`config.mk`:
```
export PLATFORM = asap7
export DESIGN_NAME = time_counter
export DESIGN_NICKNAME = d
export VERILOG_FILES = /design/src/rtl/time_counter.sv
export SDC_FILE = /design/constraint.sdc
export NUM_CORES = 1
export LEC_CHECK = 0
export BUFFER_PORTS_ARGS = -buffer_cell BUFx2_ASAP7_75t_R
export CAP_MARGIN = 40
export CORE_ASPECT_RATIO = 2
export CORE_MARGIN = 1
export CORE_UTILIZATION = 53
export CORNER = WC
export CTS_CLUSTER_DIAMETER = 5
export DETAILED_ROUTE_END_ITERATION = 7
export PLACE_DENSITY = 0.91
export SYNTH_ARGS = -nofsm -noshare
export SYNTH_HDL_FRONTEND = slang
export SYNTH_SLANG_ARGS = --single-unit
```
`constraint.sdc`:
```
# times in ps, capacitances in fF
create_clock -name ck -period 690 [get_ports ck]
set_clock_uncertainty 15 [all_clocks]
set_input_delay 69 -clock ck [delete_from_list [all_inputs] [get_ports ck]]
set_output_delay 69 -clock ck [all_outputs]
set_load 1 [all_outputs]
```
`src/rtl/time_counter.sv`:
```
// BCD hh:mm:ss time-of-day counter with 24h or 12h+pm mode, validated
// edge-triggered loads, and registered minute/hour/day rollover pulses.
module time_counter #(
    parameter bit MODE_24H = 1'b1
) (
    input  logic       ck,
    input  logic       reset,
    input  logic       sec_en,
    input  logic       set_req,
    input  logic [7:0] set_hh,
    input  logic [7:0] set_mm,
    input  logic [7:0] set_ss,
    input  logic       set_pm,
    output logic       set_ack,
    output logic       set_err,
    output logic [7:0] hh,
    output logic [7:0] mm,
    output logic [7:0] ss,
    output logic       pm,
    output logic       min_tick,
    output logic       hour_tick,
    output logic       day_tick
);

    localparam logic [7:0] HH_RESET = MODE_24H ? 8'h00 : 8'h12;

    logic [7:0] hh_q, hh_d;
    logic [7:0] mm_q, mm_d;
    logic [7:0] ss_q, ss_d;
    logic       pm_q, pm_d;
    logic       set_ack_q, set_ack_d;
    logic       set_err_q, set_err_d;
    logic       min_tick_q, min_tick_d;
    logic       hour_tick_q, hour_tick_d;
    logic       day_tick_q, day_tick_d;
    logic       req_prev_q, req_prev_d;

    logic req_edge;
    logic hours_ok;
    logic set_valid;

    function automatic logic digits_ok(input logic [7:0] v);
        return (v[7:4] <= 4'd9) && (v[3:0] <= 4'd9);
    endfunction

    // Increment a two-digit BCD value; callers handle the upper wrap.
    function automatic logic [7:0] bcd_inc(input logic [7:0] v);
        if (v[3:0] == 4'd9) begin
            return {v[7:4] + 4'd1, 4'h0};
        end
        return {v[7:4], v[3:0] + 4'd1};
    endfunction

    assign req_edge = set_req && !req_prev_q;

    always_comb begin
        if (MODE_24H) begin
            hours_ok = (set_hh <= 8'h23);
        end else begin
            hours_ok = (set_hh >= 8'h01) && (set_hh <= 8'h12);
        end
    end

    assign set_valid = digits_ok(set_hh) && digits_ok(set_mm) && digits_ok(set_ss)
                     && (set_ss <= 8'h59) && (set_mm <= 8'h59) && hours_ok;

    always_comb begin
        // NOTE: every signal gets a default before any branch, so no path can infer a latch.
        hh_d        = hh_q;
        mm_d        = mm_q;
        ss_d        = ss_q;
        pm_d        = pm_q;
        set_ack_d   = 1'b0;
        set_err_d   = 1'b0;
        min_tick_d  = 1'b0;
        hour_tick_d = 1'b0;
        day_tick_d  = 1'b0;
        req_prev_d  = set_req;

        if (req_edge && set_valid) begin
            // An accepted load takes priority and swallows any coincident tick.
            hh_d      = set_hh;
            mm_d      = set_mm;
            ss_d      = set_ss;
            pm_d      = MODE_24H ? 1'b0 : set_pm;
            set_ack_d = 1'b1;
        end else begin
            set_err_d = req_edge;
            if (sec_en) begin
                if (ss_q == 8'h59) begin
                    ss_d       = 8'h00;
                    min_tick_d = 1'b1;
                    if (mm_q == 8'h59) begin
                        mm_d        = 8'h00;
                        hour_tick_d = 1'b1;
                        if (MODE_24H) begin
                            if (hh_q == 8'h23) begin
                                hh_d       = 8'h00;
                                day_tick_d = 1'b1;
                            end else begin
                                hh_d = bcd_inc(hh_q);
                            end
                        end else if (hh_q == 8'h12) begin
                            hh_d = 8'h01;
                        end else if (hh_q == 8'h11) begin
                            // 11:59:59 pm -> 12:00:00 am is the day boundary.
                            hh_d       = 8'h12;
                            pm_d       = !pm_q;
                            day_tick_d = pm_q;
                        end else begin
                            hh_d = bcd_inc(hh_q);
                        end
                    end else begin
                        mm_d = bcd_inc(mm_q);
                    end
                end else begin
                    ss_d = bcd_inc(ss_q);
                end
            end
        end
    end

    always_ff @(posedge ck or posedge reset) begin
        if (reset) begin
            hh_q        <= HH_RESET;
            mm_q        <= 8'h00;
            ss_q        <= 8'h00;
            pm_q        <= 1'b0;
            set_ack_q   <= 1'b0;
            set_err_q   <= 1'b0;
            min_tick_q  <= 1'b0;
            hour_tick_q <= 1'b0;
            day_tick_q  <= 1'b0;
            // NOTE: reset to 1 so a set_req already high at release is not seen as a new edge.
            req_prev_q  <= 1'b1;
        end else begin
            hh_q        <= hh_d;
            mm_q        <= mm_d;
            ss_q        <= ss_d;
            pm_q        <= pm_d;
            set_ack_q   <= set_ack_d;
            set_err_q   <= set_err_d;
            min_tick_q  <= min_tick_d;
            hour_tick_q <= hour_tick_d;
            day_tick_q  <= day_tick_d;
            req_prev_q  <= req_prev_d;
        end
    end

    assign hh        = hh_q;
    assign mm        = mm_q;
    assign ss        = ss_q;
    assign pm        = pm_q;
    assign set_ack   = set_ack_q;
    assign set_err   = set_err_q;
    assign min_tick  = min_tick_q;
    assign hour_tick = hour_tick_q;
    assign day_tick  = day_tick_q;

endmodule

```
==> results.cfg, run 1 <==
[route]
routed_wl_um = 575
dr_total_vias = 2242
dr.first_iter.drc_count = 59
routedWlPerCell_um = 1.563
ant_nets = 0
drt-pass1-iter-count = 4
routed_via_density = 6.092
drc = 0

[power]
leakagePower_nw = 348.9
pwr-share-seq_pct = 38.1
total_power_w = 0.0001367
combPwrFrac_pct = 39.9
power_frac_clock_pct = 22.0
power_switching_share_pct = 32.82
p_per_area_nw_per_um2 = 3882
peakVddDrop_mv = 2.069
internal_power_w = 0.00009149
p_switching_w = 0.00004486

[timing]
relSlewSlack_pct = 37.52
slew_violations = 0
setup_violations = 0
fin_crit_sh_pct = 81.03
setup_tns_ps = 0
rsz0062_at_grt = no
worst_pin_slew_ps = 199.9
fmax_ghz = 1.789
hold_violations = 0
layout_min_cycle_time_ps = 559.1

[global_route]
grt_util_all_layers_pct = 8.387
grt_max_degree = 31
grt_pass1_vias = 2198
grt_pass1_wl_um = 944
grt_overflow = 0

[logic_synthesis]
ys_top_cells_by_area = DFFASRHQNx1 (42%), AO21x1 (6.8%), INVx1 (5.0%)
yosysTopAreaCellShare_pct = 42.18
synth.avg_cell_area_um2 = 0.1335
synth_xor_area_share_pct = 4.759
synth_compound_area_share_pct = 21.90
yosys_register_bits = 30
synth_adder_area_share_pct = 0
yosysTopAreaCell = DFFASRHQNx1
synth_area_um2 = 26.96
ys_warn_count = 1
synth_cell_types = 33
yosysSeqAreaShare_pct = 42.18
synth_simple_gate_area_share_pct = 22.39
postSynthCellCount = 202
synth_comb_area_leader = simple AND/OR/NAND/NOR gates

[cts]
root_buffer = BUFx2
clkSinkCount = 30
ctsHtreeMaxLevel = 2
path_clk_slew_ps = 42
cts_resized = 0
clockBufferDepth = 2
cts_made_buffers = 5
clk_latency_ps = 74
cts_setup_buffers = 0
cts_tree = built

[worst_setup_path]
crit_required_ps = 722
max_stage_delay_ps = 130
cp_slowest_cell = DFFASRHQNx1
cp.arrival_ps = 591
cp-end-kind = flop
path_max_fanout = 14
worst_setup_path_start_kind = flop
path_cells = INVx4 -> OR5x2 -> OR3x2 -> OR5x2 -> XNOR2x2 -> AND2x2
crit_type = flop to flop
critical_path_buf_inv_count = 1
path_delay_family = simple AND/OR/NAND/NOR gates
critPathMostFrequentCell = OR5x2

[floorplan]
die_y_um = 12.09
core_um2 = 49.63
die_x_um = 7.043
num_io_pins = 59
start_util_pct = 54.32
die_area_um2 = 85.12
rows = 37

[status]
status = finished clean

[worst_hold_path]
worst_hold_path_type = input port to flop

[final_layout]
fin_cells = 368
final.fill_count = 268
n_antenna_cell = 0
syn2layout_area_growth_pct = 30.61
multi_input_area_um2 = 13.22
seq_area_um2 = 11.37
final_net_count = 322
drive_above_1_share_pct = 43.20
final_cell_area_um2 = 35.21

[place]
post_dp_cell_area_um2 = 33.96
dpl.hpwl_um = 447
gp_congestion = 0.4988
portBuffers = 56
place_inst = 355

[flow_run]
drv_cap = 0
[cells by family after synthesis]
group | after synthesis
and+or+nand+nor | 64
other | 2
DFF | 30
xor gates and xnor gates | 8
AOI/OAI and AO/OA | 55
buffers and inverters | 43
[cell type report]
cell class | instances | area share [%]
multi-input combinational | 127 | 37.56
sequential | 30 | 32.30
timing repair buffer | 62 | 12.84
tap | 74 | 6.128
inverter | 36 | 4.803
tie | 31 | 3.851
clock buffer | 8 | 2.526
[what timing repair did]
item / 4_1_cts / 5_1_grt
hold buffers: 1 / 4
setup endpoints to repair: 0 / 0
endpoints found under the hold margin: 1 / 4
[cells in the final DEF (no fill, tap or decap), drive strengths merged]
cell type and instances:
AO32 2, INV 36, OR5 3, AND4 7, TIEHI 30, AOI211 1, DFFASRHQN 30, OR4 8
NAND2 5, TIELO 1, OA22 2, OA211 7, BUF 70, AO21 21, AND2 13, AOI21 4
AND5 1, AO221 2, OA33 1, NOR2 11, OA21 11, AO22 4, OR2 2, OR3 10
XNOR2 8, AND3 4
[metal layers]
metal / up-vias / global-route usage (%) / wire length, um
M7: - / 0 / 0
M6: 0 / 0 / 0
M5: 0 / 3.387 / 27
M4: 36 / 3.276 / 67
M3: 189 / 17.96 / 308
M2: 1170 / 16.31 / 171
M1: 847 / - / -
[synth_stat cells]
library cell   n
OA22x2         2
BUFx3          1
OR4x1          4
OR5x1          1
OR5x2          2
AND3x1         4
AOI211x1       1
AND5x1         1
BUFx2          5
AO21x1        21
OR3x2          1
OA21x2        11
AOI21x1        4
OR3x1          9
OR4x2          4
AO221x1        2
NAND2x1        5
AND4x1         7
BUFx6f         1
XNOR2x2        8
INVx4          1
AND2x2        13
INVx2          4
TIELOx1        1
AO22x1         4
AO32x1         2
DFFASRHQNx1   30
OR2x2          2
NOR2x1        11
OA33x2         1
TIEHIx1        1
OA211x2        7
INVx1         31
[metrics by stage]
step | hold WS, ps | util, % | setup WS [ps]
after floorplan | 35.14 | - | 172.3
after global placement | 63.23 | 68.42 | 124.6
after detailed placement | 64.09 | 68.42 | 117.0
after CTS | 1.896 | 70.36 | 134.3
after global routing | 0.2695 | 70.95 | 125.6
final | 5.846 | 70.95 | 130.9
[final timing paths]
| kind | start | to | slack, ps | cells after the start |
|---|---|---|---|---|
| min in group asynchronous | reset | min_tick | 23 | 2 |
| setup reg to reg | ss[2] | mm[7] | 131 | 6 |
| setup / recovery | ss[2] | mm[7] | 131 | 6 |
| hold / removal | set_ss[0] | ss[0] | 6 | 2 |
| hold reg to reg | req_prev_q | set_err | 102 | 2 |
| max in group asynchronous | reset | req_prev_q | 540 | 2 |
[worst register-to-register path: stages, from the launching register on]
cell and delay, ps:
DFFASRHQNx1 130, INVx4 21, OR5x2 103, OR3x2 95, OR5x2 95, XNOR2x2 46, AND2x2 28
[power by group through the flow]
stage,clock network [W],logic (W),registers (W)
6_report,0.0000301,0.0000545,0.0000520
5_1_grt,0.0000318,0.0000572,0.0000526
4_1_cts,0.0000304,0.0000542,0.0000519
3_5_place_dp,0,0.0000538,0.0000528
3_3_place_gp,0,0.0000530,0.0000523
2_1_floorplan,0,0.0000398,0.0000517
[registers in the layout, indices dropped and copies added (netlist names)]
register,count
min_tick,1
day_tick,1
hh,8
hour_tick,1
set_ack,1
ss,8
req_prev_q,1
set_err,1
mm,8
(Power assumes the default switching activity.)
==> run 2: changes to the inputs <==
- ABC_AREA: not set -> 1
- CORE_UTILIZATION: 53 -> 50
- PLACE_DENSITY: 0.91 -> 0.88
- clock period: 690 -> 500 ps (I/O delays scaled with it)
==> results.cfg, run 2 <==
[status]
status = finished clean

[place]
gp_congestion = 0.5092
post_dp_cell_area_um2 = 43.07
dpl.hpwl_um = 607.4
portBuffers = 56

[floorplan]
die_y_um = 13.87
die_x_um = 7.935
rows = 43
core_um2 = 68.34
num_io_pins = 59
start_util_pct = 51.55
die_area_um2 = 110.1

[timing]
rsz0062_at_grt = no
layout_min_cycle_time_ps = 455.8
hold_violations = 0
relSlewSlack_pct = 34.40
setup_tns_ps = 0
fmax_ghz = 2.194
slew_violations = 0
setup_violations = 0
worst_pin_slew_ps = 209.9
fin_crit_sh_pct = 91.16

[final_layout]
final_net_count = 411
syn2layout_area_growth_pct = 28.31
final_cell_area_um2 = 45.20
n_antenna_cell = 0
final.fill_count = 371
final_common_cell = BUFx2
final_cell_mix = BUFx2 (79), INVx1 (32), NOR2x1 (32)
final_core_util_pct = 66.14
drive_above_1_share_pct = 37.08

[logic_synthesis]
ys_top_cells_by_area = DFFASRHQNx1 (32%), NOR2x1 (7.9%), AOI21x1 (7.6%)
yosysSeqAreaShare_pct = 32.28
ys.flop_type = DFFASRHQNx1
postSynthCellCount = 273
synth.most_common_cell = INVx1
synth.avg_cell_area_um2 = 0.1290
synth_adder_area_share_pct = 0
synth_area_um2 = 35.23
yosysTopAreaCell = DFFASRHQNx1
yosys_register_bits = 30
synth_comb_area_leader = simple AND/OR/NAND/NOR gates
yosysTopAreaCellShare_pct = 32.28
async_reset_ff_share_pct = 100.0
synth_cell_types = 30
synth_simple_gate_area_share_pct = 34.23
ys_warn_count = 1
synth_compound_area_share_pct = 19.33
synth_common_cells = INVx1 (33), NOR2x1 (32), DFFASRHQNx1 (30)
synth_xor_area_share_pct = 6.374

[route]
dr.first_iter.drc_count = 35
drc = 0
routedWlPerCell_um = 1.561
ant_nets = 0
drt-pass1-iter-count = 3
dr_total_vias = 2730
routed_wl_um = 732
routed_via_density = 5.821

[power]
combPwrFrac_pct = 41.2
power_switching_share_pct = 34.66
leakagePower_nw = 487.8
power_frac_clock_pct = 25.7
peakVddDrop_mv = 4.320
internal_power_w = 0.0001188
p_per_area_nw_per_um2 = 4038
p_switching_w = 0.00006325
pwr-share-seq_pct = 33.1
total_power_w = 0.0001825

[cts]
ctsHtreeMaxLevel = 2
clkSinkCount = 30
clockBufferDepth = 2
cts_made_buffers = 5
clk_latency_ps = 79
cts_resized = 0
cts_tree = built
cts_setup_buffers = 0
path_clk_slew_ps = 31
cts_hold_buf = 15
root_buffer = BUFx4

[global_route]
grt_pass1_vias = 2735
grt_max_degree = 31
grt_pass1_wl_um = 1198
grt_util_all_layers_pct = 8.786
grt_overflow = 0

[worst_setup_path]
cp-end-kind = flop
crit_type = flop to flop
cp.arrival_ps = 487
crit_required_ps = 532
worst_setup_path_start_kind = flop
path_max_fanout = 5

[flow_run]
drv_cap = 0

[worst_hold_path]
worst_hold_path_type = input port to asynchronous set/reset pin
-- run 2: cells by family after synthesis --
family | Yosys count
other | 2
DFF | 30
buffers and inverters | 49
xor gates and xnor gates | 14
and+or+nand+nor | 118
AOI/OAI and AO/OA | 60
-- run 2: worst paths after layout --
check | slack, ps | endpoint | startpoint | cells after the start
max in group asynchronous | 374 | req_prev_q | reset | 2
worst min register to register | 93 | mm[1] | mm[1] | 1
min in group ck | 9 | req_prev_q | set_req | 3
worst min-delay path | 5 | set_err | reset | 2
worst max register to register | 44 | hh[5] | ss[1] | 8
worst max-delay path | 44 | hh[5] | ss[1] | 8
-- run 2: power by group through the flow --
stage	Sequential, W	Clock (W)	Combinational (W)
floorplan	0.0000616	0	0.0000560
global placement	0.0000614	0	0.0000727
detailed placement	0.0000617	0	0.0000736
CTS	0.0000606	0.0000474	0.0000755
global route	0.0000613	0.0000492	0.0000791
finish	0.0000605	0.0000469	0.0000752
-- run 2: critical path, stage by stage (launching register included) --
cell	delay (ps)
DFFASRHQNx1	118
NAND2x2	40
NOR2x2	35
AND2x4	42
NAND2x2	31
INVx3	27
AOI21x1	50
NOR2x2	40
AOI21x1	22
-- run 2: layout make-up --
class | count | area, um^2 | area share [%]
clock buffer | 8 | 0.9623 | 2.129
multi-input combinational | 192 | 21.11 | 46.71
tap | 86 | 2.508 | 5.548
sequential | 30 | 11.37 | 25.16
inverter | 43 | 2.114 | 4.677
timing repair buffer | 79 | 5.774 | 12.77
tie | 31 | 1.356 | 3.000
-- run 2: stage by stage --
step / instances / hold WS [ps] / worst slack, ps
floorplan: 302 / 16.14 / 64.89
global placement: 445 / 43.50 / 57.06
detailed placement: 445 / 43.62 / 49.61
CTS: 468 / 1.939 / 48.41
global route: 469 / 7.533 / 27.92
finish: 469 / 4.567 / 44.21
-- run 2: per-layer routing --
metal | vias to the layer above | routed length, um | GRT usage (%)
M5 | 0 | 39 | 4.030
M7 | - | 0 | 0
M1 | 1061 | - | -
M2 | 1495 | 204 | 14.26
M3 | 134 | 433 | 20.89
M6 | 0 | 0 | 0
M4 | 40 | 55 | 2.829
==> run 3: changes to the inputs <==
- GPL_TIMING_DRIVEN: not set -> 0
==> results.cfg, run 3 (synthesis gave the netlist of run 2 again) <==
[floorplan]
die_x_um = 7.935
die_y_um = 13.87
num_io_pins = 59
start_util_pct = 51.55
rows = 43
core_um2 = 68.34
die_area_um2 = 110.1

[flow_run]
drv_cap = 0

[timing]
setup_violations = 0
layout_min_cycle_time_ps = 475.8
setup_tns_ps = 0
holdWs_ps = 3.439
fin_crit_sh_pct = 95.16
fmax_ghz = 2.102
slew_violations = 0
worst_pin_slew_ps = 146.8
hold_violations = 0
rsz0062_at_grt = no
relSlewSlack_pct = 54.12

[power]
leakagePower_nw = 499.9
p_per_area_nw_per_um2 = 4013
peakVddDrop_mv = 4.156

[final_layout]
drive_above_1_share_pct = 37.24
multi_input_area_um2 = 21.11
final_common_cell = BUFx2
final_net_count = 412
syn2layout_area_growth_pct = 29.26
final_cell_mix = BUFx2 (76), INVx1 (32), NOR2x1 (32)
final.fill_count = 385
n_antenna_cell = 0
seq_area_um2 = 11.37

[cts]
cts_tree = built
cts_setup_buffers = 0
path_clk_slew_ps = 30
clockBufferDepth = 2
cts_hold_buf = 17
root_buffer = BUFx4
clk_latency_ps = 79
cts_resized = 0
cts_made_buffers = 5
ctsHtreeMaxLevel = 2
clkSinkCount = 30

[route]
routed_via_density = 5.766
dr.first_iter.drc_count = 46
routedWlPerCell_um = 1.598
drc = 0
drt-pass1-iter-count = 2
ant_nets = 0
dr_total_vias = 2710
routed_wl_um = 751

[place]
gp_congestion = 0.5161
portBuffers = 56
dpl.hpwl_um = 624.1

[worst_setup_path]
crit_type = flop to flop
path_delay_family = compound AO/OA/AOI/OAI gates
path_cells = NOR2x1 -> NAND3x1 -> NOR2x1 -> INVx2 -> OAI21x1 -> AOI21x1 -> AOI21x1
path_max_fanout = 8
crit_required_ps = 532
max_stage_delay_ps = 129
worst_setup_path_start_kind = flop
critical_path_buf_inv_count = 1
cp-end-kind = flop
r2r-start = mm[0]
cp.arrival_ps = 508
cp_slowest_cell = DFFASRHQNx1
startpoint = mm[0]

[global_route]
grt_pass1_vias = 2756
grt_util_all_layers_pct = 9.143
grt_max_degree = 18
grt_pass1_wl_um = 1240
grt_overflow = 0

[worst_hold_path]
worst_hold_path_type = input port to flop
hold_path_startpoint = set_mm[0]

[status]
status = finished clean
[run 3: through the flow]
stage	utilization, %	power, W	area [um^2]	setup slack (ps)	cells
final	66.63	0.0001827	45.53	24.19	470
after global routing	66.63	0.0001900	45.53	0.7542	470
after CTS	66.63	0.0001838	45.53	25.60	470
after detailed placement	63.41	0.0001354	43.33	29.51	445
after global placement	63.05	0.0001334	43.08	38.03	444
after floorplan	-	0.0001177	36.49	64.89	302
[run 3: layout make-up]
type	instances	share of cell area, %
Sequential cell	30	24.98
Inverter	43	4.643
Multi-Input combinational cell	192	46.37
Timing Repair Buffer	74	12.20
Tap cell	86	5.508
Tie cell	31	2.978
Clock buffer	8	2.113
Buffer	6	1.217
[run 3: path summary, 6_finish.rpt]
| check | endpoint | slack [ps] | cells after the start |
|---|---|---|---|
| setup / recovery | hh[5] | 24 | 7 |
| max in group asynchronous | mm[3] | 343 | 5 |
| setup reg to reg | hh[5] | 24 | 7 |
| min in group asynchronous | set_err | 25 | 4 |
| hold / removal | mm[0] | 3 | 3 |
| hold reg to reg | mm[1] | 93 | 2 |
[run 3: layer usage]
layer / GRT usage [%] / vias up / routed length [um]
M7: 0 / - / 0
M6: 0 / 0 / 0
M5: 4.067 / 0 / 40
M4: 2.750 / 36 / 49
M3: 22.08 / 115 / 452
M2: 14.71 / 1496 / 207
M1: - / 1063 / -
[run 3: tightest hold or removal path: cells and delay by family]
family          cells  cell delay [ps]
simple gates        1               23
buf+inv             1               24
compound gates      1               26
[run 3: where the power goes]
part           leakage, nW  internal (W)  switching (W)  total (W)
sequential            66.3     0.0000514      0.0000101  0.0000615
combinational          417     0.0000400      0.0000341  0.0000745
clock                 16.7     0.0000273      0.0000194  0.0000467
